<file path="config.mk">
export PLATFORM = ihp-sg13g2
export DESIGN_NAME = rpn_exec_flat
export DESIGN_NICKNAME = d
export VERILOG_FILES = /design/src/rtl/calc_pkg.sv /design/src/rtl/rpn_exec_if.sv /design/src/rtl/calc_alu.sv /design/src/rtl/rpn_exec.sv /design/src/flat_wrapper.sv
export SDC_FILE = /design/constraint.sdc
export NUM_CORES = 1
export LEC_CHECK = 0
export BUFFER_PORTS_ARGS = -buffer_cell sg13g2_buf_2
export CORE_MARGIN = 17
export CORE_UTILIZATION = 47
export DETAILED_ROUTE_END_ITERATION = 7
export PLACE_DENSITY_LB_ADDON = 0.15
export SKIP_LAST_GASP = 1
export SYNTH_ARGS = -nofsm -noshare
export SYNTH_HDL_FRONTEND = slang
export SYNTH_SLANG_ARGS = --single-unit
</file>
<file path="constraint.sdc">
create_clock -name clk -period 4.6 [get_ports clk]
set_input_delay 0.23 -clock clk [delete_from_list [all_inputs] [get_ports clk]]
set_output_delay 0.23 -clock clk [all_outputs]
set_load 0.01 [all_outputs]
</file>
<file path="src/rtl/calc_pkg.sv">
// calc_pkg: opcode, error-code and FSM state enums shared by rpn_exec and calc_alu
package calc_pkg;
  typedef enum logic [2:0] {OP_PUSH, OP_ADD, OP_SUB, OP_AND, OP_OR, OP_SHL, OP_SHR, OP_RSV} op_e;
  typedef enum logic [1:0] {ERR_OK, ERR_UNDER, ERR_FULL, ERR_ILL} err_e;
  typedef enum logic [2:0] {S_IDLE, S_POP, S_EXEC, S_PUSH, S_RESP} state_e;
endpackage

</file>
<file path="src/rtl/rpn_exec_if.sv">
// rpn_exec_if: command/response bundle; master issues cmd_* and sees rsp_*, slave is the executor
interface rpn_exec_if #(parameter int WIDTH = 36);
  logic             cmd_valid;
  logic             cmd_ready;
  logic [2:0]       cmd_op;
  logic [WIDTH-1:0] cmd_data;
  logic             rsp_valid;
  logic [WIDTH-1:0] rsp_data;
  logic [1:0]       rsp_err;
  logic             rsp_aovf;
  modport master (output cmd_valid, cmd_op, cmd_data, input cmd_ready, rsp_valid, rsp_data, rsp_err, rsp_aovf);
  modport slave  (input cmd_valid, cmd_op, cmd_data, output cmd_ready, rsp_valid, rsp_data, rsp_err, rsp_aovf);
endinterface

</file>
<file path="src/rtl/calc_alu.sv">
// calc_alu: combinational datapath, result = a OP b (a = older entry, b = top), aovf = signed ADD/SUB overflow
module calc_alu
  import calc_pkg::*;
#(
  parameter int WIDTH = 36
) (
  input  op_e              op,
  input  logic [WIDTH-1:0] a,
  input  logic [WIDTH-1:0] b,
  output logic [WIDTH-1:0] result,
  output logic             aovf
);
  logic [WIDTH-1:0] sum, dif, shl, shr;
  logic [5:0] sh;
  logic big;
  always_comb begin
    sh = b[5:0];
    big = int'(sh) >= WIDTH;
    sum = a + b;
    dif = a - b;
    shl = big ? '0 : a << sh;
    shr = big ? {WIDTH{a[WIDTH-1]}} : WIDTH'($signed(a) >>> sh);
    result = op == OP_ADD ? sum :
             op == OP_SUB ? dif :
             op == OP_AND ? (a & b) :
             op == OP_OR  ? (a | b) :
             op == OP_SHL ? shl :
             op == OP_SHR ? shr : '0;
    aovf = op == OP_ADD ? (a[WIDTH-1] == b[WIDTH-1]) && (sum[WIDTH-1] != a[WIDTH-1]) :
           op == OP_SUB ? (a[WIDTH-1] != b[WIDTH-1]) && (dif[WIDTH-1] != a[WIDTH-1]) : 1'b0;
  end
endmodule

</file>
<file path="src/rtl/rpn_exec.sv">
// rpn_exec: RPN command executor driving an external stack; ports clk, reset, bus (cmd/rsp), stk_push/stk_pop/stk_d out, stk_q1/stk_q2/stk_ptr in
module rpn_exec
  import calc_pkg::*;
#(
  parameter int WIDTH = 36,
  parameter int DEPTH = 10
) (
  input  logic             clk,
  input  logic             reset,
  rpn_exec_if.slave        bus,
  output logic             stk_push,
  output logic             stk_pop,
  output logic [WIDTH-1:0] stk_d,
  input  logic [WIDTH-1:0] stk_q1,
  input  logic [WIDTH-1:0] stk_q2,
  input  logic [9:0]       stk_ptr
);
  state_e state_q;
  op_e op_q, op_in;
  logic aovf_q, alu_aovf;
  logic [WIDTH-1:0] alu_res;
  assign op_in = op_e'(bus.cmd_op);
  calc_alu #(.WIDTH(WIDTH)) u_alu (
    .op    (op_q),
    .a     (stk_q2),
    .b     (stk_q1),
    .result(alu_res),
    .aovf  (alu_aovf)
  );
  always_ff @(posedge clk) begin
    if (reset) begin
      state_q       <= S_IDLE;
      op_q          <= OP_PUSH;
      aovf_q        <= 1'b0;
      bus.cmd_ready <= 1'b1;
      stk_push      <= 1'b0;
      stk_pop       <= 1'b0;
      stk_d         <= '0;
      bus.rsp_valid <= 1'b0;
      bus.rsp_data  <= '0;
      bus.rsp_err   <= ERR_OK;
      bus.rsp_aovf  <= 1'b0;
    end else begin
      stk_push      <= 1'b0;
      stk_pop       <= 1'b0;
      bus.rsp_valid <= 1'b0;
      case (state_q)
        S_IDLE: if (bus.cmd_valid && bus.cmd_ready) begin
          bus.cmd_ready <= 1'b0;
          op_q          <= op_in;
          aovf_q        <= 1'b0;
          if (op_in == OP_RSV || (op_in == OP_PUSH ? int'(stk_ptr) >= DEPTH - 1 : int'(stk_ptr) < 2)) begin
            state_q       <= S_RESP;
            bus.rsp_valid <= 1'b1;
            bus.rsp_data  <= '0;
            bus.rsp_aovf  <= 1'b0;
            bus.rsp_err   <= op_in == OP_RSV ? ERR_ILL : op_in == OP_PUSH ? ERR_FULL : ERR_UNDER;
          end else if (op_in == OP_PUSH) begin
            state_q  <= S_PUSH;
            stk_push <= 1'b1;
            stk_d    <= bus.cmd_data;
          end else begin
            state_q <= S_POP;
            stk_pop <= 1'b1;
          end
        end
        S_POP: state_q <= S_EXEC;
        S_EXEC: begin
          state_q  <= S_PUSH;
          stk_push <= 1'b1;
          stk_d    <= alu_res;
          aovf_q   <= alu_aovf;
        end
        S_PUSH: begin
          state_q       <= S_RESP;
          bus.rsp_valid <= 1'b1;
          bus.rsp_data  <= stk_d;
          bus.rsp_err   <= ERR_OK;
          bus.rsp_aovf  <= aovf_q;
        end
        default: begin
          state_q       <= S_IDLE;
          bus.cmd_ready <= 1'b1;
        end
      endcase
    end
  end
endmodule

</file>
<file path="src/flat_wrapper.sv">
// flat-port wrapper written by rule: the top's interface ports become plain ports
module rpn_exec_flat import calc_pkg::*;
#(
  parameter int WIDTH = 36,
  parameter int DEPTH = 10
)
  (clk, reset, stk_push, stk_pop, stk_d, stk_q1, stk_q2, stk_ptr, bus_cmd_valid, bus_cmd_op, bus_cmd_data, bus_cmd_ready, bus_rsp_valid, bus_rsp_data, bus_rsp_err, bus_rsp_aovf);
  rpn_exec_if #(.WIDTH(WIDTH)) bus_i ();
  input  logic clk;
  input  logic reset;
  output logic stk_push;
  output logic stk_pop;
  output logic [WIDTH-1:0] stk_d;
  input  logic [WIDTH-1:0] stk_q1;
  input  logic [WIDTH-1:0] stk_q2;
  input  logic [9:0] stk_ptr;
  input wire logic [$bits(bus_i.cmd_valid)-1:0] bus_cmd_valid;
  input wire logic [$bits(bus_i.cmd_op)-1:0] bus_cmd_op;
  input wire logic [$bits(bus_i.cmd_data)-1:0] bus_cmd_data;
  output wire logic [$bits(bus_i.cmd_ready)-1:0] bus_cmd_ready;
  output wire logic [$bits(bus_i.rsp_valid)-1:0] bus_rsp_valid;
  output wire logic [$bits(bus_i.rsp_data)-1:0] bus_rsp_data;
  output wire logic [$bits(bus_i.rsp_err)-1:0] bus_rsp_err;
  output wire logic [$bits(bus_i.rsp_aovf)-1:0] bus_rsp_aovf;
  assign bus_i.cmd_valid = bus_cmd_valid;
  assign bus_i.cmd_op = bus_cmd_op;
  assign bus_i.cmd_data = bus_cmd_data;
  assign bus_cmd_ready = bus_i.cmd_ready;
  assign bus_rsp_valid = bus_i.rsp_valid;
  assign bus_rsp_data = bus_i.rsp_data;
  assign bus_rsp_err = bus_i.rsp_err;
  assign bus_rsp_aovf = bus_i.rsp_aovf;
  rpn_exec #(.WIDTH(WIDTH), .DEPTH(DEPTH)) u_core (.clk(clk), .reset(reset), .bus(bus_i), .stk_push(stk_push), .stk_pop(stk_pop), .stk_d(stk_d), .stk_q1(stk_q1), .stk_q2(stk_q2), .stk_ptr(stk_ptr));
endmodule
</file>
# After elaboration in Yosys (flattened, before gate mapping)

Index checks and enable logic that the tools add are counted.

Flip-flop bits (word level): 86
Logic and storage cells: 97
Bits of input ports: 124

Order comparisons: 3
Bitwise logic cells: 5
Add/subtract/negate cells: 2
Mux-type cells: 41
Reduce and logical (&&, ||, !) cells: 15
Equal/unequal tests: 18
Shift operators: 2

Operators with widths:

| cell                  | number |
|---|---|
| $mux W36              | 13 |
| $pmux W36 S2          | 2 |
| $add A36 B36 Y36      | 1 |
| $and A36 B36 Y36      | 1 |
| $or A36 B36 Y36       | 1 |
| $shl A36 B6 Y36       | 1 |
| $sshr A36 B6 Y36      | 1 |
| $sub A36 B36 Y36      | 1 |
| $eq A3 B2 Y1 const B  | 4 |
| $eq A3 B3 Y1 const B  | 4 |
| $mux W1               | 12 |
| $pmux W3 S4           | 1 |
| $ge A10 B4 Y1 const B | 1 |
| $lt A10 B2 Y1 const B | 1 |
| $mux W2               | 5 |
| $pmux W1 S2           | 5 |
| $eq A3 B1 Y1 const B  | 2 |
| $ge A6 B6 Y1 const B  | 1 |
| $logic_not A3 Y1      | 2 |
| $mux W3               | 2 |
| $ne A2 B1 Y1 const B  | 3 |
| $reduce_and A2 Y1     | 3 |
| $pmux W2 S2           | 1 |
| $reduce_and A4 Y1     | 1 |
| 10 further kinds      | 17 |

# Depth between registers and ports, before layout

Gate-level depths: netlist of run 1.

Depth in word-level cells: 9
Mapped depth: 18

# Modules after synthesis

Synthesis of run 1 repeated with hierarchy kept, for this count alone.

Cell total of the unflattened synthesis: 2143
Area, all modules: 25338.5 µm²

Modules (own cells, without submodules):

| module   | seq. area each (µm²) | area each (µm²) | instances | cells each |
|---|---|---|---|---|
| calc_alu | 0.0                  | 16541.9         | 1         | 1579 |
| rpn_exec | 4213.0               | 8796.6          | 1         | 564 |

# Worst setup path after synthesis of run 1

No wires, ideal clock.

Path type: in2reg
Start: input stk_q2[13]
End: register u_core.aovf_q
Stages: 18
Arrival time: 2.093 ns
Setup slack: 2.381 ns
Required time: 4.474 ns
Path through: buf_8 nand2b_1 buf_4 nand2_2 nor4_1 nand2b_1 nor3_1 a21oi_2 a221oi_1 o21ai_1 buf_4 a21oi_2 a221oi_1 buf_4 o21ai_1 nand3_1 mux2_1 nand3_1

Cells in the longest elaborated chain, start to end: 6

Ends and longest elaborated chain:

| what                 | RTL line           | RTL |
|---|---|---|
| start, declared      | flat_wrapper.sv:15 | `input logic [WIDTH-1:0] stk_q2;` |
| $sub A36 B36 Y36     | calc_alu.sv:20     | `dif = a - b;` |
| $ne A1 B1 Y1         | calc_alu.sv:30     | `op == OP_SUB ? (a[WIDTH-1] != b[WIDTH-1]) && (dif[WIDTH-1] != a[WIDTH-1]) : 1'b0;` |
| $logic_and A1 B1 Y1  | calc_alu.sv:30     |  |
| $mux W1              | calc_alu.sv:30     |  |
| $mux W1 (*)          | calc_alu.sv:29     | `aovf = op == OP_ADD ? (a[WIDTH-1] == b[WIDTH-1]) && (sum[WIDTH-1] != a[WIDTH-1]) :` |
| $pmux W1 S2 (*)      | rpn_exec.sv:47     | `case (state_q)` |
| end signal, assigned | rpn_exec.sv:72     | `aovf_q <= alu_aovf;` |
| end, declared        | rpn_exec.sv:20     | `logic aovf_q, alu_aovf;` |

Mark *: on every way between the ends. The rest lies on a longest branch, timed or not.
A chain may end at the register's enable or synchronous reset.

# Final worst setup path of run 1

Start: input stk_q1[1]
End: register u_core.stk_d[33]

Cells in the longest elaborated chain, start to end: 9

Ends and longest elaborated chain:

| what                                             | RTL line                       | RTL |
|---|---|---|
| start, declared                                  | flat_wrapper.sv:14             | `input logic [WIDTH-1:0] stk_q1;` |
| $sshr A36 B6 Y36 or $ge A6 B6 Y1 (tied branches) | calc_alu.sv:22, calc_alu.sv:18 |  |
| $mux W36                                         | calc_alu.sv:22                 | `shr = big ? {WIDTH{a[WIDTH-1]}} : WIDTH'($signed(a) >>> sh);` |
| $mux W36                                         | calc_alu.sv:28                 | `op == OP_SHR ? shr : '0;` |
| $mux W36                                         | calc_alu.sv:27                 | `op == OP_SHL ? shl :` |
| $mux W36                                         | calc_alu.sv:26                 | `op == OP_OR ? (a \| b) :` |
| $mux W36                                         | calc_alu.sv:25                 | `op == OP_AND ? (a & b) :` |
| $mux W36                                         | calc_alu.sv:24                 | `op == OP_SUB ? dif :` |
| $mux W36 (*)                                     | calc_alu.sv:23                 | `result = op == OP_ADD ? sum :` |
| $pmux W36 S2 (*)                                 | rpn_exec.sv:47                 |  |
| end signal, assigned                             | rpn_exec.sv:61                 | `stk_d <= bus.cmd_data;` |
| end signal, assigned                             | rpn_exec.sv:71                 | `stk_d <= alu_res;` |
| end, declared                                    | rpn_exec.sv:13                 | `output logic [WIDTH-1:0] stk_d,` |

Marks and branches as above.

==> results of run 1 <==
## layout by cell type (no fill, tap or decap), types with 7 or more instances in the layout
cell      synthesis  final
a21o_1           60     60
a21oi_1         208    208
a221oi_1         75     75
a22oi_1          41     41
and2_1           37     37
buf_1           183    191
buf_16            1     16
buf_2            27    202
dfrbpq_1         86     86
inv_1            57     67
mux2_1          147    147
mux4_1            7      7
nand2_1         150    150
nand2b_1         49     49
nand3_1          68     68
nand3b_1         10     10
nand4_1          14     14
nor2_1          270    270
nor2b_1          26     26
nor3_1           47     47
nor4_1           10     10
o21ai_1         187    187
or2_1            25     25
tiehi             1     86
xnor2_1          39     39
xor2_1           33     33
## flip-flops by register name, indices dropped and copies added (netlist names)
register and count:
u_core.stk_push 1, u_core.stk_pop 1, u_core.op_q 3, u_core.state_q 3, u_core.bus.rsp_valid 1, u_core.bus.cmd_ready 1, u_core.stk_d 36, u_core.bus.rsp_err 2
u_core.bus.rsp_data 36, u_core.bus.rsp_aovf 1, u_core.aovf_q 1
## where the power goes
group | internal, mW | switching, mW | total, mW
Combinational | 0.361 | 0.559 | 0.920
Clock | 0.527 | 0.260 | 0.788
Sequential | 1.07 | 0.0278 | 1.10
Total | 1.96 | 0.847 | 2.81
## area by class of cell
type / instances / area (µm²) / area share, %
clock buffers: 17 / 749.3 / 2.982
clock inverters: 10 / 54.43 / 0.2166
inverters: 58 / 317.5 / 1.263
multi-input cells: 1530 / 15960 / 63.49
flip-flops and latches: 86 / 4213 / 16.76
tie cells: 86 / 624.2 / 2.483
repair buffers: 393 / 3219 / 12.81
## cell usage after synthesis, drive strengths merged
| cell type | number | area share [%] |
|---|---|---|
| xor2 | 33 | 2.1 |
| nand2 | 153 | 5.0 |
| nand3 | 68 | 2.7 |
| or4 | 1 | 0.065 |
| xnor2 | 39 | 2.5 |
| nor2b | 28 | 1.2 |
| and3 | 5 | 0.28 |
| mux2 | 147 | 12 |
| a21oi | 212 | 8.7 |
| nor2 | 272 | 8.8 |
| o21ai | 187 | 7.6 |
| nand2b | 52 | 2.2 |
| nand4 | 14 | 0.68 |
| buf | 230 | 8.7 |
| tiehi | 1 | 0.032 |
| or3 | 3 | 0.17 |
| a21o | 60 | 3.4 |
| nand3b | 10 | 0.57 |
| and2 | 37 | 1.5 |
| dfrbpq | 86 | 19 |
| nor3 | 49 | 2.0 |
| mux4 | 7 | 1.2 |
| a22oi | 41 | 2.0 |
| a221oi | 75 | 4.9 |
| or2 | 25 | 1.0 |
| nor4 | 12 | 0.68 |
| inv | 58 | 1.4 |
## routing by layer
layer | vias to the layer above | part of all wire, % | GRT usage (%)
Metal5 | - | 0.23 | 0
Metal4 | 21 | 6.6 | 0.2572
Metal3 | 626 | 47 | 22.68
Metal2 | 6738 | 46 | 32.37
Metal1 | 7139 | - | -
## stage by stage
stage,instance area (µm²),utilization [%],instances,setup WS (ps)
2_1_floorplan,23060,-,1990,2381
3_3_place_gp,24330,51.82,2153,1732
3_5_place_dp,24330,51.82,2153,1604
4_1_cts,25130,53.53,2180,1905
5_1_grt,25130,53.53,2180,1622
6_report,25130,53.53,2180,1898
## cells by family (layout without fill, tap and decap cells)
logic type	Yosys count	in the layout	share of synthesized area, %
compound gates	575	575	26.46
xor+xnor	72	72	4.657
buf+inv	288	478	10.10
flops	86	86	18.77
mux	154	154	13.07
other cells	1	86	0.03234
simple gates	729	729	26.91
## tightest hold or removal path, stage by stage
cell and delay (ps):
buf_2 70, mux2_1 110, and2_1 70
## worst paths after layout
| kind | cells past startpoint | from | endpoint |
|---|---|---|---|
| hold / removal | 3 | bus_cmd_op[2] | u_core.op_q[2] |
| setup reg to reg | 11 | u_core.op_q[0] | u_core.stk_d[4] |
| hold reg to reg | 2 | u_core.bus.rsp_data[15] | u_core.bus.rsp_data[15] |
| setup / recovery | 14 | stk_q1[1] | u_core.stk_d[33] |
==> flow_summary.html, run 1 <==
<table>
<tr><th>Metric</th><th>Value</th></tr>
<tr><th colspan="2">Timing</th></tr>
<tr><td>Fmax</td><td>370.0 MHz</td></tr>
<tr><td>Max Slew Vio Count</td><td>0</td></tr>
<tr><td>Accumulated negative setup slack</td><td>0 ps</td></tr>
<tr><td>Slew at the pin closest to its max-slew limit</td><td>about 490 ps</td></tr>
<tr><td>Share of the clock period used by the worst path</td><td>between 50% and 60%</td></tr>
<tr><td>Remaining max-slew budget at the tightest pin</td><td>80.29%</td></tr>
<tr><td>Number of max-fanout violations in the final report</td><td>1</td></tr>
<tr><td>Final worst clock skew</td><td>10.59 ps</td></tr>
<tr><td>Shortest period the worst path allows</td><td>2702 ps</td></tr>
<tr><td>Setup-violating endpoint count in the final report</td><td>0</td></tr>
<tr><td>Minimum hold slack</td><td>between 200 and 250 ps</td></tr>
<tr><td>Unrepaired setup endpoints after global routing</td><td>false</td></tr>
<tr><td>Total count of hold-check failures in the final report</td><td>0</td></tr>
<tr><th colspan="2">Placement</th></tr>
<tr><td>Post-DP HPWL</td><td>58050 µm</td></tr>
<tr><td>IO Port Bufs</td><td>202</td></tr>
<tr><td>Final estimated routing congestion in global placement</td><td>~0.6</td></tr>
<tr><th colspan="2">Critical path</th></tr>
<tr><td>Longest individual stage delay on the worst path</td><td>roughly 330 ps</td></tr>
<tr><td>Critical Path Sink Type</td><td>register</td></tr>
<tr><td>Cell type of the slowest stage on the worst timing path</td><td>a221oi_1</td></tr>
<tr><td>Arrival time worst endpoint</td><td>between 2000 and 3000 ps</td></tr>
<tr><td>WP data required</td><td>4780 ps</td></tr>
<tr><td>Crit path max-delay family</td><td>compound AO/OA/AOI/OAI gates</td></tr>
<tr><td>Setup slack on the worst flop-to-flop path</td><td>2370 ps</td></tr>
<tr><td>Critical path class</td><td>in -&gt; reg</td></tr>
<tr><td>Ordered cell list for the critical path</td><td>buf_2 &gt; buf_1 &gt; a221oi_1 &gt; o21ai_1 &gt; nand4_1 &gt; a21oi_2 &gt; a221oi_1 &gt; o21ai_1 &gt; a21oi_2 &gt; a221oi_1 &gt; nor2_1 &gt; xnor2_1 &gt; a221oi_1 &gt; o21ai_1</td></tr>
<tr><td>Crit-path max FO</td><td>8</td></tr>
<tr><td>Most Frequent Cell on Critical Path</td><td>a221oi_1</td></tr>
<tr><td>Worst path bufs/invs</td><td>2</td></tr>
<tr><td>Kind of start point of the critical path</td><td>input port</td></tr>
<tr><th colspan="2">Logic synthesis</th></tr>
<tr><td>Distinct cell type count of the synthesized netlist</td><td>39</td></tr>
<tr><td>Number of register bits inferred by synthesis</td><td>86</td></tr>
<tr><td>Seq/Total Area, Yosys</td><td>18.77%</td></tr>
<tr><td>Number of warning messages in the yosys log</td><td>1</td></tr>
<tr><td>Combined area of all synthesized cells</td><td>22440 µm²</td></tr>
<tr><td>Post-synthesis instance total</td><td>1905</td></tr>
<tr><td>Average cell area after synthesis</td><td>11.78 µm²</td></tr>
<tr><th colspan="2">Power</th></tr>
<tr><td>PwrDens</td><td>111.7 nW/µm²</td></tr>
<tr><td>Worst ir drop on vdd</td><td>between 8 and 9 mV</td></tr>
<tr><td>Total leakage power</td><td>1459 nW</td></tr>
<tr><td>Post-route total power</td><td>2.807 mW</td></tr>
<tr><th colspan="2">Floorplan</th></tr>
<tr><td>Die outline area</td><td>around 64000 µm²</td></tr>
<tr><td>Ports</td><td>roughly 200</td></tr>
<tr><td>Number of rows created at floorplan</td><td>57</td></tr>
<tr><td>Core outline area</td><td>around 47000 µm²</td></tr>
<tr><td>Width of the die</td><td>252.5 µm</td></tr>
<tr><td>Starting density of the core</td><td>47.80%</td></tr>
<tr><td>TAP cells</td><td>0</td></tr>
<tr><td>Die outline height</td><td>approximately 250 µm</td></tr>
<tr><th colspan="2">Cells and area</th></tr>
<tr><td>Signed area change from the synthesized netlist to the final layout</td><td>11.99%</td></tr>
<tr><td>Fraction of final layout cells with drive strength greater than 1</td><td>a little over a tenth</td></tr>
<tr><td>Antenna diode count</td><td>0</td></tr>
<tr><td>Final net count</td><td>2296</td></tr>
<tr><td>Fill count</td><td>2912</td></tr>
<tr><th colspan="2">Clock network</th></tr>
<tr><td>Num Clock Sinks</td><td>86</td></tr>
<tr><td>Clock H-tree levels</td><td>4</td></tr>
<tr><td>CTS-repair resized insts</td><td>0</td></tr>
<tr><td>Post-CTS setup buffer count</td><td>0</td></tr>
<tr><td># hold bufs at CTS</td><td>0</td></tr>
<tr><td>Number of buffers added by the clock tree synthesis step</td><td>17</td></tr>
<tr><td>CTS clock-pin slew for the worst setup and hold paths</td><td>around 30 ps</td></tr>
<tr><td>Clock root buffer</td><td>buf_8</td></tr>
<tr><td>TritonCTS clock tree</td><td>done</td></tr>
<tr><td>Max Buffers Root-to-Sink</td><td>2</td></tr>
<tr><td>Clock latency at the later pin of the worst-skew pair</td><td>~300 ps</td></tr>
<tr><th colspan="2">Detailed routing</th></tr>
<tr><td>Mean number of vias per cell</td><td>6.662</td></tr>
<tr><td>Total Metal4 wirelength after detailed routing</td><td>4492 µm</td></tr>
<tr><td>DRC violation count after routing</td><td>0</td></tr>
<tr><td>Initial detailed-routing violation count</td><td>1144</td></tr>
<tr><td>Length of the first detailed-routing pass in iterations</td><td>5</td></tr>
<tr><td>Routed WL per cell</td><td>31.23 µm</td></tr>
<tr><td>Total Metal3 wirelength after detailed routing</td><td>32030 µm</td></tr>
<tr><td>Wire length after detailed routing</td><td>68070 µm</td></tr>
<tr><td>Via count of the routed design</td><td>14520</td></tr>
<tr><td>Length of routed wiring on Metal2</td><td>31390 µm</td></tr>
<tr><td>Post-detailed-route count of antenna-violating nets</td><td>0</td></tr>
<tr><th colspan="2">Global route</th></tr>
<tr><td>Global route overflow</td><td>0</td></tr>
<tr><td>Number of antenna violations at the first check in global routing</td><td>0</td></tr>
<tr><td>Number of global-route vias before repair</td><td>14020</td></tr>
<tr><td>Global-route usage over all layers</td><td>~14%</td></tr>
<tr><td>First-pass GRT wire length</td><td>100600 µm</td></tr>
<tr><td>Maximum number of pins on one net before global-route repair</td><td>17</td></tr>
<tr><th colspan="2">Worst hold path</th></tr>
<tr><td>Worst min-delay path category</td><td>in -&gt; reg</td></tr>
<tr><th colspan="2">Outcome</th></tr>
<tr><td>Failing checks</td><td>max-fanout violations</td></tr>
<tr><td>Run status</td><td>finished with violations</td></tr>
<tr><th colspan="2">Run</th></tr>
<tr><td>Max-capacitance violation count</td><td>0</td></tr>
</table>
Note: power is estimated with default switching activity, not from simulation.
==> run 2: changes to the inputs <==
- clock period: 4.6 -> 2.51 ns (I/O delays scaled with it)
==> run 2 against run 1 <==
  * Clock-buffer cell count did not move
  * Register-to-register slack worse by 1800 ps
  * Critical endpoint is now u_core.stk_d[16]
  * Clock skew up 3.0 ps
  * Critical path type unchanged
  * Sequential share of layout area down 0.35 points
  * The flow still finishes with violations (max-fanout violations)
  * Largest power group unchanged
==> flow_summary.html, run 2 (same netlist as run 1, synthesis figures left out) <==
<table>
<tr><th>Metric</th><th>Value</th></tr>
<tr><th colspan="2">Outcome</th></tr>
<tr><td>Run status</td><td>finished with violations (unchanged)</td></tr>
<tr><td>Failing checks</td><td>max-fanout violations (unchanged)</td></tr>
<tr><th colspan="2">Critical path</th></tr>
<tr><td>Arrival time worst endpoint</td><td>2400 ps (was 2880 ps)</td></tr>
<tr><td>Critical path class</td><td>in -&gt; reg (unchanged)</td></tr>
<tr><td>Kind of start point of the critical path</td><td>input port (unchanged)</td></tr>
<tr><td>Crit-path max FO</td><td>4 (was 8)</td></tr>
<tr><td>Capture point of the worst reg-to-reg path</td><td>u_core.stk_d[3] (was u_core.stk_d[4])</td></tr>
<tr><td>WP data required</td><td>2690 ps (was 4780 ps)</td></tr>
<tr><td>Cell type of the slowest stage on the worst timing path</td><td>nor4_1 (was a221oi_1)</td></tr>
<tr><td>R2R cell count</td><td>12 (was 11)</td></tr>
<tr><td>Longest individual stage delay on the worst path</td><td>340 ps (was 330 ps)</td></tr>
<tr><td>Most Frequent Cell on Critical Path</td><td>o21ai_1 (was a221oi_1)</td></tr>
<tr><td>Worst path bufs/invs</td><td>4 (was 2)</td></tr>
<tr><td>Crit path max-delay family</td><td>compound AO/OA/AOI/OAI gates (unchanged)</td></tr>
<tr><td>Setup slack on the worst flop-to-flop path</td><td>590 ps (was 2370 ps)</td></tr>
<tr><td>Critical Path Sink Type</td><td>register (unchanged)</td></tr>
<tr><td>Start of the worst register-to-register path</td><td>u_core.op_q[1] (was u_core.op_q[0])</td></tr>
<tr><td>Ordered cell list for the critical path</td><td>buf_2 &gt; buf_1 &gt; a22oi_1 &gt; nor3_1 &gt; buf_1 &gt; nor3_1 &gt; nor3_2 &gt; buf_1 &gt; nor4_1 &gt; o21ai_1 &gt; a21o_1 &gt; o21ai_1 &gt; a21oi_1 &gt; o21ai_1 &gt; xnor2_1 &gt; a221oi_1 &gt; o21ai_1 &gt; and2_1 (was buf_2 &gt; buf_1 &gt; a221oi_1 &gt; o21ai_1 &gt; nand4_1 &gt; a21oi_2 &gt; a221oi_1 &gt; o21ai_1 &gt; a21oi_2 &gt; a221oi_1 &gt; nor2_1 &gt; xnor2_1 &gt; a221oi_1 &gt; o21ai_1)</td></tr>
<tr><th colspan="2">Detailed routing</th></tr>
<tr><td>DRC violation count after routing</td><td>0 (unchanged)</td></tr>
<tr><td>Length of the first detailed-routing pass in iterations</td><td>7 (was 5)</td></tr>
<tr><td>Initial detailed-routing violation count</td><td>1481 (was 1144)</td></tr>
<tr><td>Post-detailed-route count of antenna-violating nets</td><td>0 (unchanged)</td></tr>
<tr><td>Wire length after detailed routing</td><td>69650 µm (was 68070 µm)</td></tr>
<tr><td>Via count of the routed design</td><td>15030 (was 14520)</td></tr>
<tr><td>Mean number of vias per cell</td><td>6.703 (was 6.662)</td></tr>
<tr><td>Routed WL per cell</td><td>31.05 µm (was 31.23 µm)</td></tr>
<tr><th colspan="2">Run</th></tr>
<tr><td>Max-capacitance violation count</td><td>0 (unchanged)</td></tr>
<tr><th colspan="2">Power</th></tr>
<tr><td>Internal cell power</td><td>3.619 mW (was 1.959 mW)</td></tr>
<tr><td>Worst ir drop on vdd</td><td>4.713 mV (was 8.283 mV)</td></tr>
<tr><td>Total leakage power</td><td>1433 nW (was 1459 nW)</td></tr>
<tr><td>Share of total power in sequential cells</td><td>38.8% (was 39.1%)</td></tr>
<tr><td>Net switching fraction of the power</td><td>30.33% (was 30.16%)</td></tr>
<tr><td>Power share of the clock group</td><td>27.8% (was 28.1%)</td></tr>
<tr><td>Post-route total power</td><td>5.196 mW (was 2.807 mW)</td></tr>
<tr><td>Comb pwr share</td><td>33.4% (was 32.8%)</td></tr>
<tr><td>Power dissipated by switching net loads</td><td>1.576 mW (was 0.8466 mW)</td></tr>
<tr><td>PwrDens</td><td>202.4 nW/µm² (was 111.7 nW/µm²)</td></tr>
<tr><th colspan="2">Timing</th></tr>
<tr><td>Setup-violating endpoint count in the final report</td><td>0 (unchanged)</td></tr>
<tr><td>Minimum hold slack</td><td>19.41 ps (was 207.4 ps)</td></tr>
<tr><td>Unrepaired setup endpoints after global routing</td><td>false (unchanged)</td></tr>
<tr><td>Accumulated negative setup slack</td><td>0 ps (unchanged)</td></tr>
<tr><td>Total count of hold-check failures in the final report</td><td>0 (unchanged)</td></tr>
<tr><td>Final worst clock skew</td><td>13.55 ps (was 10.59 ps)</td></tr>
<tr><td>Smallest setup slack after layout</td><td>294.6 ps (was 1898 ps)</td></tr>
<tr><td>Share of the clock period used by the worst path</td><td>88.26%</td></tr>
<tr><td>Fmax</td><td>between 400 and 500 MHz</td></tr>
<tr><td>Max Slew Vio Count</td><td>0 (unchanged)</td></tr>
<tr><td>Remaining max-slew budget at the tightest pin</td><td>83.56% (was 80.29%)</td></tr>
<tr><td>Shortest period the worst path allows</td><td>about 2200 ps</td></tr>
<tr><td>Number of max-fanout violations in the final report</td><td>1 (unchanged)</td></tr>
<tr><td>Slew at the pin closest to its max-slew limit</td><td>412.2 ps (was 494.2 ps)</td></tr>
<tr><th colspan="2">Clock network</th></tr>
<tr><td>Max Buffers Root-to-Sink</td><td>2 (unchanged)</td></tr>
<tr><td>Num Clock Sinks</td><td>86 (unchanged)</td></tr>
<tr><td># hold bufs at CTS</td><td>0 (unchanged)</td></tr>
<tr><td>Number of buffers added by the clock tree synthesis step</td><td>17 (unchanged)</td></tr>
<tr><td>Clock latency at the later pin of the worst-skew pair</td><td>300 ps (about the same)</td></tr>
<tr><td>TritonCTS clock tree</td><td>done (unchanged)</td></tr>
<tr><td>Clock H-tree levels</td><td>4 (unchanged)</td></tr>
<tr><td>Clock root buffer</td><td>buf_8 (unchanged)</td></tr>
<tr><td>CTS clock-pin slew for the worst setup and hold paths</td><td>30 ps (about the same)</td></tr>
<tr><th colspan="2">Global route</th></tr>
<tr><td>First-pass GRT wire length</td><td>104200 µm (was 100600 µm)</td></tr>
<tr><td>Global-route usage over all layers</td><td>14.02% (was 13.57%)</td></tr>
<tr><td>Global route overflow</td><td>0 (unchanged)</td></tr>
<tr><td>Maximum number of pins on one net before global-route repair</td><td>17 (unchanged)</td></tr>
<tr><td>Number of global-route vias before repair</td><td>14480 (was 14020)</td></tr>
<tr><td>Number of antenna violations at the first check in global routing</td><td>0 (unchanged)</td></tr>
<tr><th colspan="2">Worst hold path</th></tr>
<tr><td>Worst min-delay path category</td><td>in -&gt; reg (unchanged)</td></tr>
<tr><td>Worst hold path depth</td><td>2 (was 3)</td></tr>
<tr><td>Source of the worst hold timing path</td><td>reset (was bus_cmd_op[2])</td></tr>
<tr><td>Destination of the worst hold path</td><td>u_core.bus.rsp_data[26] (was u_core.op_q[2])</td></tr>
<tr><th colspan="2">Cells and area</th></tr>
<tr><td>Fill count</td><td>2872 (was 2912)</td></tr>
<tr><td>Fraction of final layout cells with drive strength greater than 1</td><td>11.64% (was 10.92%)</td></tr>
<tr><td>Final Util</td><td>54.68% (was 53.53%)</td></tr>
<tr><td>Regs by FF count</td><td>u_core.bus.rsp_data: 36 flops, u_core.stk_d: 36 flops (unchanged)</td></tr>
<tr><td>Antenna diode count</td><td>0 (unchanged)</td></tr>
<tr><td>Most frequent standard cell in the layout excluding fill and tap cells</td><td>nor2_1 (unchanged)</td></tr>
<tr><td>Signed area change from the synthesized netlist to the final layout</td><td>14.39% (was 11.99%)</td></tr>
<tr><td>Multi-input logic area</td><td>15970 µm² (was 15960 µm²)</td></tr>
<tr><td>Flip-flop and latch area</td><td>4213 µm² (unchanged)</td></tr>
<tr><td>Most frequent cells in the layout</td><td>270 x nor2_1, 232 x buf_1, 220 x buf_2, 208 x a21oi_1, 187 x o21ai_1 (was 270 x nor2_1, 208 x a21oi_1, 202 x buf_2, 191 x buf_1, 187 x o21ai_1)</td></tr>
<tr><td>Final net count</td><td>2359 (was 2296)</td></tr>
<tr><th colspan="2">Floorplan</th></tr>
<tr><td>Width of the die</td><td>252.5 µm (unchanged)</td></tr>
<tr><td>TAP cells</td><td>0 (unchanged)</td></tr>
<tr><td>Starting density of the core</td><td>47.80% (unchanged)</td></tr>
<tr><td>Die outline height</td><td>252.5 µm (unchanged)</td></tr>
<tr><td>Core outline area</td><td>46950 µm² (unchanged)</td></tr>
<tr><td>Die outline area</td><td>63760 µm² (unchanged)</td></tr>
<tr><td>Ports</td><td>203 (unchanged)</td></tr>
<tr><td>Number of rows created at floorplan</td><td>57 (unchanged)</td></tr>
<tr><th colspan="2">Placement</th></tr>
<tr><td>Worst-case setup slack after placement</td><td>-141.1 ps (was 1604 ps)</td></tr>
<tr><td>Post-DP HPWL</td><td>59640 µm (was 58050 µm)</td></tr>
<tr><td>IO Port Bufs</td><td>202 (unchanged)</td></tr>
<tr><td>Final estimated routing congestion in global placement</td><td>0.6040 (was 0.6145)</td></tr>
</table>
==> run 2: cell count changes in the layout (fill, tap and decap cells not counted), sizes merged <==
cell | before | now
buf | 410 | 473
==> run 2: how the worst max path moves through the flow <==
stage                       endpoint  cells after the start  slack [ps]        from
floorplan              u_core.aovf_q                     18         400  stk_q2[13]
global placement       u_core.aovf_q                     17        -130   stk_q2[0]
detailed placement     u_core.aovf_q                     17        -140   stk_q2[0]
CTS                    u_core.aovf_q                     17         160   stk_q2[0]
global route        u_core.stk_d[16]                     18          40   stk_q2[0]
finish              u_core.stk_d[16]                     18         290   stk_q2[0]
==> run 2: cell type report <==
type                    instances  area share [%]
clock buffers                  17           2.919
flip-flops and latches         86           16.41
repair buffers                456           14.59
inverters                      58           1.237
multi-input cells            1530           62.20
tie cells                      86           2.431
clock inverters                10          0.2120
==> run 2: power groups by stage <==
stage               Combinational (mW)  Sequential (mW)  Clock, mW
detailed placement                1.69             2.03          0
CTS                               1.70             2.01       1.46
global placement                  1.67             2.03          0
global route                      1.89             2.02       1.51
finish                            1.74             2.01       1.44
floorplan                         1.17             2.02          0
==> run 2: worst reg2reg max path: stages (launching register included) <==
cell	delay, ps
dfrbpq_1	220
buf_1	160
nand2_1	100
nor2_1	300
buf_2	230
buf_1	160
a21o_1	130
a221oi_1	60
o21ai_1	70
a221oi_1	70
a22oi_1	190
a21oi_1	70
nor2_1	60
==> run 2: timing repair <==
action / in CTS / in global routing
endpoints found under the setup margin: 0 / 3
gates resized for setup: 0 / 1
setup buffers: 0 / 1
==> run 2: per-layer routing <==
layer   up-vias  wire length (µm)  global-route usage, %
Metal5        -               348                0.02142
Metal4       43              5852                 0.4873
Metal1     7273                 -                      -
Metal3      815             31960                  22.86
Metal2     6903             31490                  33.91
==> run 2: metrics by stage <==
stage	std cells	cell area, µm²
after global routing	2243	25670
after floorplan	1990	23060
after CTS	2242	25650
after global placement	2215	24850
after detailed placement	2215	24850
final	2243	25670
==> run 3: changes to the inputs <==
==> constraint.sdc (replaced) <==
create_clock -name clk -period 2.51 [get_ports clk]
set_input_delay 0.502 -clock clk [delete_from_list [all_inputs] [get_ports clk]]
set_output_delay 0.502 -clock clk [all_outputs]
set_load 0.01 [all_outputs]
==> run 3 against run 2 <==
  * Core utilization is 5.9 points higher
  * Register-to-register slack worse by 140 ps
  * Clock-buffer cell count stayed put
  * Wire length is 4.6% higher
  * Largest power group unchanged
  * Clock power hardly changed
  * Sequential power hardly changed
  * Worst setup slack worse by 300 ps
  * The flow finishes with violations (max-fanout violations, negative setup slack)
==> flow_summary.html, run 3 (same netlist as run 1, synthesis figures left out) <==
<table>
<tr><th>Metric</th><th>Value</th></tr>
<tr><th colspan="2">Outcome</th></tr>
<tr><td>Run status</td><td>finished with violations (unchanged)</td></tr>
<tr><td>Failing checks</td><td>max-fanout violations, negative setup slack (was max-fanout violations)</td></tr>
<tr><th colspan="2">Critical path</th></tr>
<tr><td>Capture point of the worst reg-to-reg path</td><td>u_core.stk_d[7] (was u_core.stk_d[3])</td></tr>
<tr><td>Most Frequent Cell on Critical Path</td><td>o21ai_1 (unchanged)</td></tr>
<tr><td>Setup slack on the worst flop-to-flop path</td><td>450 ps (was 590 ps)</td></tr>
<tr><td>Ordered cell list for the critical path</td><td>buf_8 &gt; buf_2 &gt; a22oi_1 &gt; nor3_2 &gt; buf_2 &gt; o21ai_1 &gt; nor2_2 &gt; buf_1 &gt; nor4_2 &gt; o21ai_1 &gt; a21o_1 &gt; o21ai_1 &gt; a21oi_1 &gt; o21ai_1 &gt; xnor2_1 &gt; a221oi_1 &gt; o21ai_1 &gt; and2_1 (was buf_2 &gt; buf_1 &gt; a22oi_1 &gt; nor3_1 &gt; buf_1 &gt; nor3_1 &gt; nor3_2 &gt; buf_1 &gt; nor4_1 &gt; o21ai_1 &gt; a21o_1 &gt; o21ai_1 &gt; a21oi_1 &gt; o21ai_1 &gt; xnor2_1 &gt; a221oi_1 &gt; o21ai_1 &gt; and2_1)</td></tr>
<tr><td>Critical Path Sink Type</td><td>register (unchanged)</td></tr>
<tr><td>R2R cell count</td><td>12 (unchanged)</td></tr>
<tr><td>Longest individual stage delay on the worst path</td><td>250 ps (was 340 ps)</td></tr>
<tr><td>Crit path from</td><td>stk_q2[0] (unchanged)</td></tr>
<tr><td>Critical path class</td><td>in -&gt; reg (unchanged)</td></tr>
<tr><td>WP data required</td><td>2690 ps (about the same)</td></tr>
<tr><td>Capture point of the critical path</td><td>u_core.stk_d[16] (unchanged)</td></tr>
<tr><td>Cell type of the slowest stage on the worst timing path</td><td>nor4_2 (was nor4_1)</td></tr>
<tr><td>Arrival time worst endpoint</td><td>2700 ps (was 2400 ps)</td></tr>
<tr><td>Crit-path max FO</td><td>6 (was 4)</td></tr>
<tr><td>Kind of start point of the critical path</td><td>input port (unchanged)</td></tr>
<tr><td>Start of the worst register-to-register path</td><td>u_core.op_q[2] (was u_core.op_q[1])</td></tr>
<tr><th colspan="2">Timing</th></tr>
<tr><td>Max Slew Vio Count</td><td>0 (unchanged)</td></tr>
<tr><td>Minimum hold slack</td><td>301.6 ps (was 19.41 ps)</td></tr>
<tr><td>Unrepaired setup endpoints after global routing</td><td>true (was false)</td></tr>
<tr><td>Share of the clock period used by the worst path</td><td>100.1% (was 88.26%)</td></tr>
<tr><td>Smallest setup slack after layout</td><td>-3.132 ps (was 294.6 ps)</td></tr>
<tr><td>Setup-violating endpoint count in the final report</td><td>1 (was 0)</td></tr>
<tr><td>Accumulated negative setup slack</td><td>-3.132 ps (was 0 ps)</td></tr>
<tr><td>Remaining max-slew budget at the tightest pin</td><td>79.43% (was 83.56%)</td></tr>
<tr><td>Shortest period the worst path allows</td><td>2513 ps (was 2215 ps)</td></tr>
<tr><td>Number of max-fanout violations in the final report</td><td>1 (unchanged)</td></tr>
<tr><td>Fmax</td><td>397.9 MHz (was 451.4 MHz)</td></tr>
<tr><td>Total count of hold-check failures in the final report</td><td>0 (unchanged)</td></tr>
<tr><td>Final worst clock skew</td><td>12.19 ps (was 13.55 ps)</td></tr>
<tr><td>Slew at the pin closest to its max-slew limit</td><td>515.7 ps (was 412.2 ps)</td></tr>
<tr><th colspan="2">Cells and area</th></tr>
<tr><td>Post-route cell area</td><td>28440 µm² (was 25670 µm²)</td></tr>
<tr><td>Signed area change from the synthesized netlist to the final layout</td><td>26.73% (was 14.39%)</td></tr>
<tr><td>Most frequent cells in the layout</td><td>522 x buf_1, 269 x nor2_1, 253 x buf_2, 205 x a21oi_1, 187 x o21ai_1 (was 270 x nor2_1, 232 x buf_1, 220 x buf_2, 208 x a21oi_1, 187 x o21ai_1)</td></tr>
<tr><td>Flip-flop and latch area</td><td>4213 µm² (unchanged)</td></tr>
<tr><td>Antenna diode count</td><td>0 (unchanged)</td></tr>
<tr><td>Regs by FF count</td><td>u_core.bus.rsp_data: 36 flops, u_core.stk_d: 36 flops (unchanged)</td></tr>
<tr><td>Fill count</td><td>2797 (was 2872)</td></tr>
<tr><td>Multi-input logic area</td><td>16050 µm² (was 15970 µm²)</td></tr>
<tr><td>Finished Layout Cells</td><td>2581 (was 2243)</td></tr>
<tr><td>Fraction of final layout cells with drive strength greater than 1</td><td>12.44% (was 11.64%)</td></tr>
<tr><td>Most frequent standard cell in the layout excluding fill and tap cells</td><td>buf_1 (was nor2_1)</td></tr>
<tr><td>Final net count</td><td>2697 (was 2359)</td></tr>
<tr><th colspan="2">Clock network</th></tr>
<tr><td>Num Clock Sinks</td><td>86 (unchanged)</td></tr>
<tr><td># hold bufs at CTS</td><td>0 (unchanged)</td></tr>
<tr><td>CTS clock-pin slew for the worst setup and hold paths</td><td>30 ps (about the same)</td></tr>
<tr><td>TritonCTS clock tree</td><td>done (unchanged)</td></tr>
<tr><td>Max Buffers Root-to-Sink</td><td>2 (unchanged)</td></tr>
<tr><td>Clock root buffer</td><td>buf_8 (unchanged)</td></tr>
<tr><td>Clock H-tree levels</td><td>4 (unchanged)</td></tr>
<tr><td>Clock latency at the later pin of the worst-skew pair</td><td>300 ps (about the same)</td></tr>
<tr><td>Number of buffers added by the clock tree synthesis step</td><td>17 (unchanged)</td></tr>
<tr><th colspan="2">Detailed routing</th></tr>
<tr><td>Total Metal4 wirelength after detailed routing</td><td>5579 µm (was 5852 µm)</td></tr>
<tr><td>Wire length after detailed routing</td><td>72820 µm (was 69650 µm)</td></tr>
<tr><td>Total Metal3 wirelength after detailed routing</td><td>33720 µm (was 31960 µm)</td></tr>
<tr><td>Routed WL per cell</td><td>28.22 µm (was 31.05 µm)</td></tr>
<tr><td>Initial detailed-routing violation count</td><td>1345 (was 1481)</td></tr>
<tr><td>Length of the first detailed-routing pass in iterations</td><td>5 (was 7)</td></tr>
<tr><td>Via count of the routed design</td><td>16140 (was 15030)</td></tr>
<tr><td>Mean number of vias per cell</td><td>6.255 (was 6.703)</td></tr>
<tr><td>DRC violation count after routing</td><td>0 (unchanged)</td></tr>
<tr><td>Post-detailed-route count of antenna-violating nets</td><td>0 (unchanged)</td></tr>
<tr><td>Length of routed wiring on Metal2</td><td>33460 µm (was 31490 µm)</td></tr>
<tr><th colspan="2">Placement</th></tr>
<tr><td>Post-DP HPWL</td><td>62840 µm (was 59640 µm)</td></tr>
<tr><td>Number of placed instances, taps included</td><td>2533 (was 2215)</td></tr>
<tr><td>IO Port Bufs</td><td>202 (unchanged)</td></tr>
<tr><td>Placed standard-cell area</td><td>27360 µm² (was 24850 µm²)</td></tr>
<tr><td>Final estimated routing congestion in global placement</td><td>0.6107 (was 0.6040)</td></tr>
<tr><th colspan="2">Power</th></tr>
<tr><td>Worst ir drop on vdd</td><td>9.280 mV (was 4.713 mV)</td></tr>
<tr><td>PwrDens</td><td>190.0 nW/µm² (was 202.4 nW/µm²)</td></tr>
<tr><td>Total leakage power</td><td>1275 nW (was 1433 nW)</td></tr>
<tr><td>Post-route total power</td><td>5.405 mW (was 5.196 mW)</td></tr>
<tr><th colspan="2">Floorplan</th></tr>
<tr><td>Die outline height</td><td>252.5 µm (unchanged)</td></tr>
<tr><td>Width of the die</td><td>252.5 µm (unchanged)</td></tr>
<tr><td>Starting density of the core</td><td>47.80% (unchanged)</td></tr>
<tr><td>Ports</td><td>203 (unchanged)</td></tr>
<tr><td>Number of rows created at floorplan</td><td>57 (unchanged)</td></tr>
<tr><td>TAP cells</td><td>0 (unchanged)</td></tr>
<tr><td>Core outline area</td><td>46950 µm² (unchanged)</td></tr>
<tr><td>Die outline area</td><td>63760 µm² (unchanged)</td></tr>
<tr><th colspan="2">Global route</th></tr>
<tr><td>Global-route usage over all layers</td><td>14.68% (was 14.02%)</td></tr>
<tr><td>Number of global-route vias before repair</td><td>15590 (was 14480)</td></tr>
<tr><td>Number of antenna violations at the first check in global routing</td><td>0 (unchanged)</td></tr>
<tr><td>Global route overflow</td><td>0 (unchanged)</td></tr>
<tr><td>First-pass GRT wire length</td><td>109500 µm (was 104200 µm)</td></tr>
<tr><td>Maximum number of pins on one net before global-route repair</td><td>17 (unchanged)</td></tr>
<tr><th colspan="2">Worst hold path</th></tr>
<tr><td>Worst min-delay path category</td><td>reg -&gt; reg (was in -&gt; reg)</td></tr>
<tr><td>Source of the worst hold timing path</td><td>u_core.bus.rsp_data[4] (was reset)</td></tr>
<tr><th colspan="2">Run</th></tr>
<tr><td>Max-capacitance violation count</td><td>0 (unchanged)</td></tr>
</table>
-- run 3: cell count changes in the layout (fill, tap and decap cells not counted), moves of 4 or more --
cell    change
nor3_1      -4
buf_1     +290
nor3_2      +4
buf_4       +8
buf_8       +7
buf_2      +33
-- run 3: metrics by stage --
step / utilization (%) / setup WS (ps)
after floorplan: - / 19.26
after global placement: 58.26 / -324.8
after detailed placement: 58.26 / -370.9
after CTS: 60.04 / -20.01
after global routing: 60.57 / -129.9
final: 60.57 / -3.132
-- run 3: area by class of cell --
cell class / count / area share, %
Clock inverter: 10 / 0.1914
Multi-Input combinational cell: 1530 / 56.43
Sequential cell: 86 / 14.81
Clock buffer: 17 / 2.635
Inverter: 58 / 1.123
Tie cell: 86 / 2.195
Timing Repair Buffer: 794 / 22.62
-- run 3: worst min path at each step --
stage                                    to  depth (start not counted)
global route        u_core.bus.rsp_data[18]                          2
floorplan               u_core.bus.rsp_aovf                          2
global placement     u_core.bus.rsp_data[0]                          2
detailed placement  u_core.bus.rsp_data[17]                          2
CTS                 u_core.bus.rsp_data[17]                          2
finish               u_core.bus.rsp_data[4]                          2
-- run 3: per-layer routing --
metal   vias up  part of all wire (%)  track usage (%)
Metal2     7377                    46            35.01
Metal5        -                 0.092                0
Metal4       12                   7.7           0.9408
Metal3      786                    46            24.02
Metal1     7968                     -                -
-- run 3: critical path, delay by kind of cell --
family | cells | cell delay, ps
XOR/XNOR | 1 | 90
AO/OA/AOI/OAI | 9 | 1240
AND/OR/NAND/NOR | 4 | 510
buffers and inverters | 4 | 350
-- run 3: timing repair --
item | in CTS | in global routing
endpoints found under the hold margin | 0 | 0
endpoints found under the setup margin | 5 | 20
resized for setup | 2 | 14
setup buffers | 1 | 21
pin swaps | 2 | 38
-- run 3: where the power goes --
group          switching, mW  internal (mW)
Clock                  0.476          0.966
Sequential            0.0511           1.96
Combinational           1.12          0.832
Total                   1.64           3.76
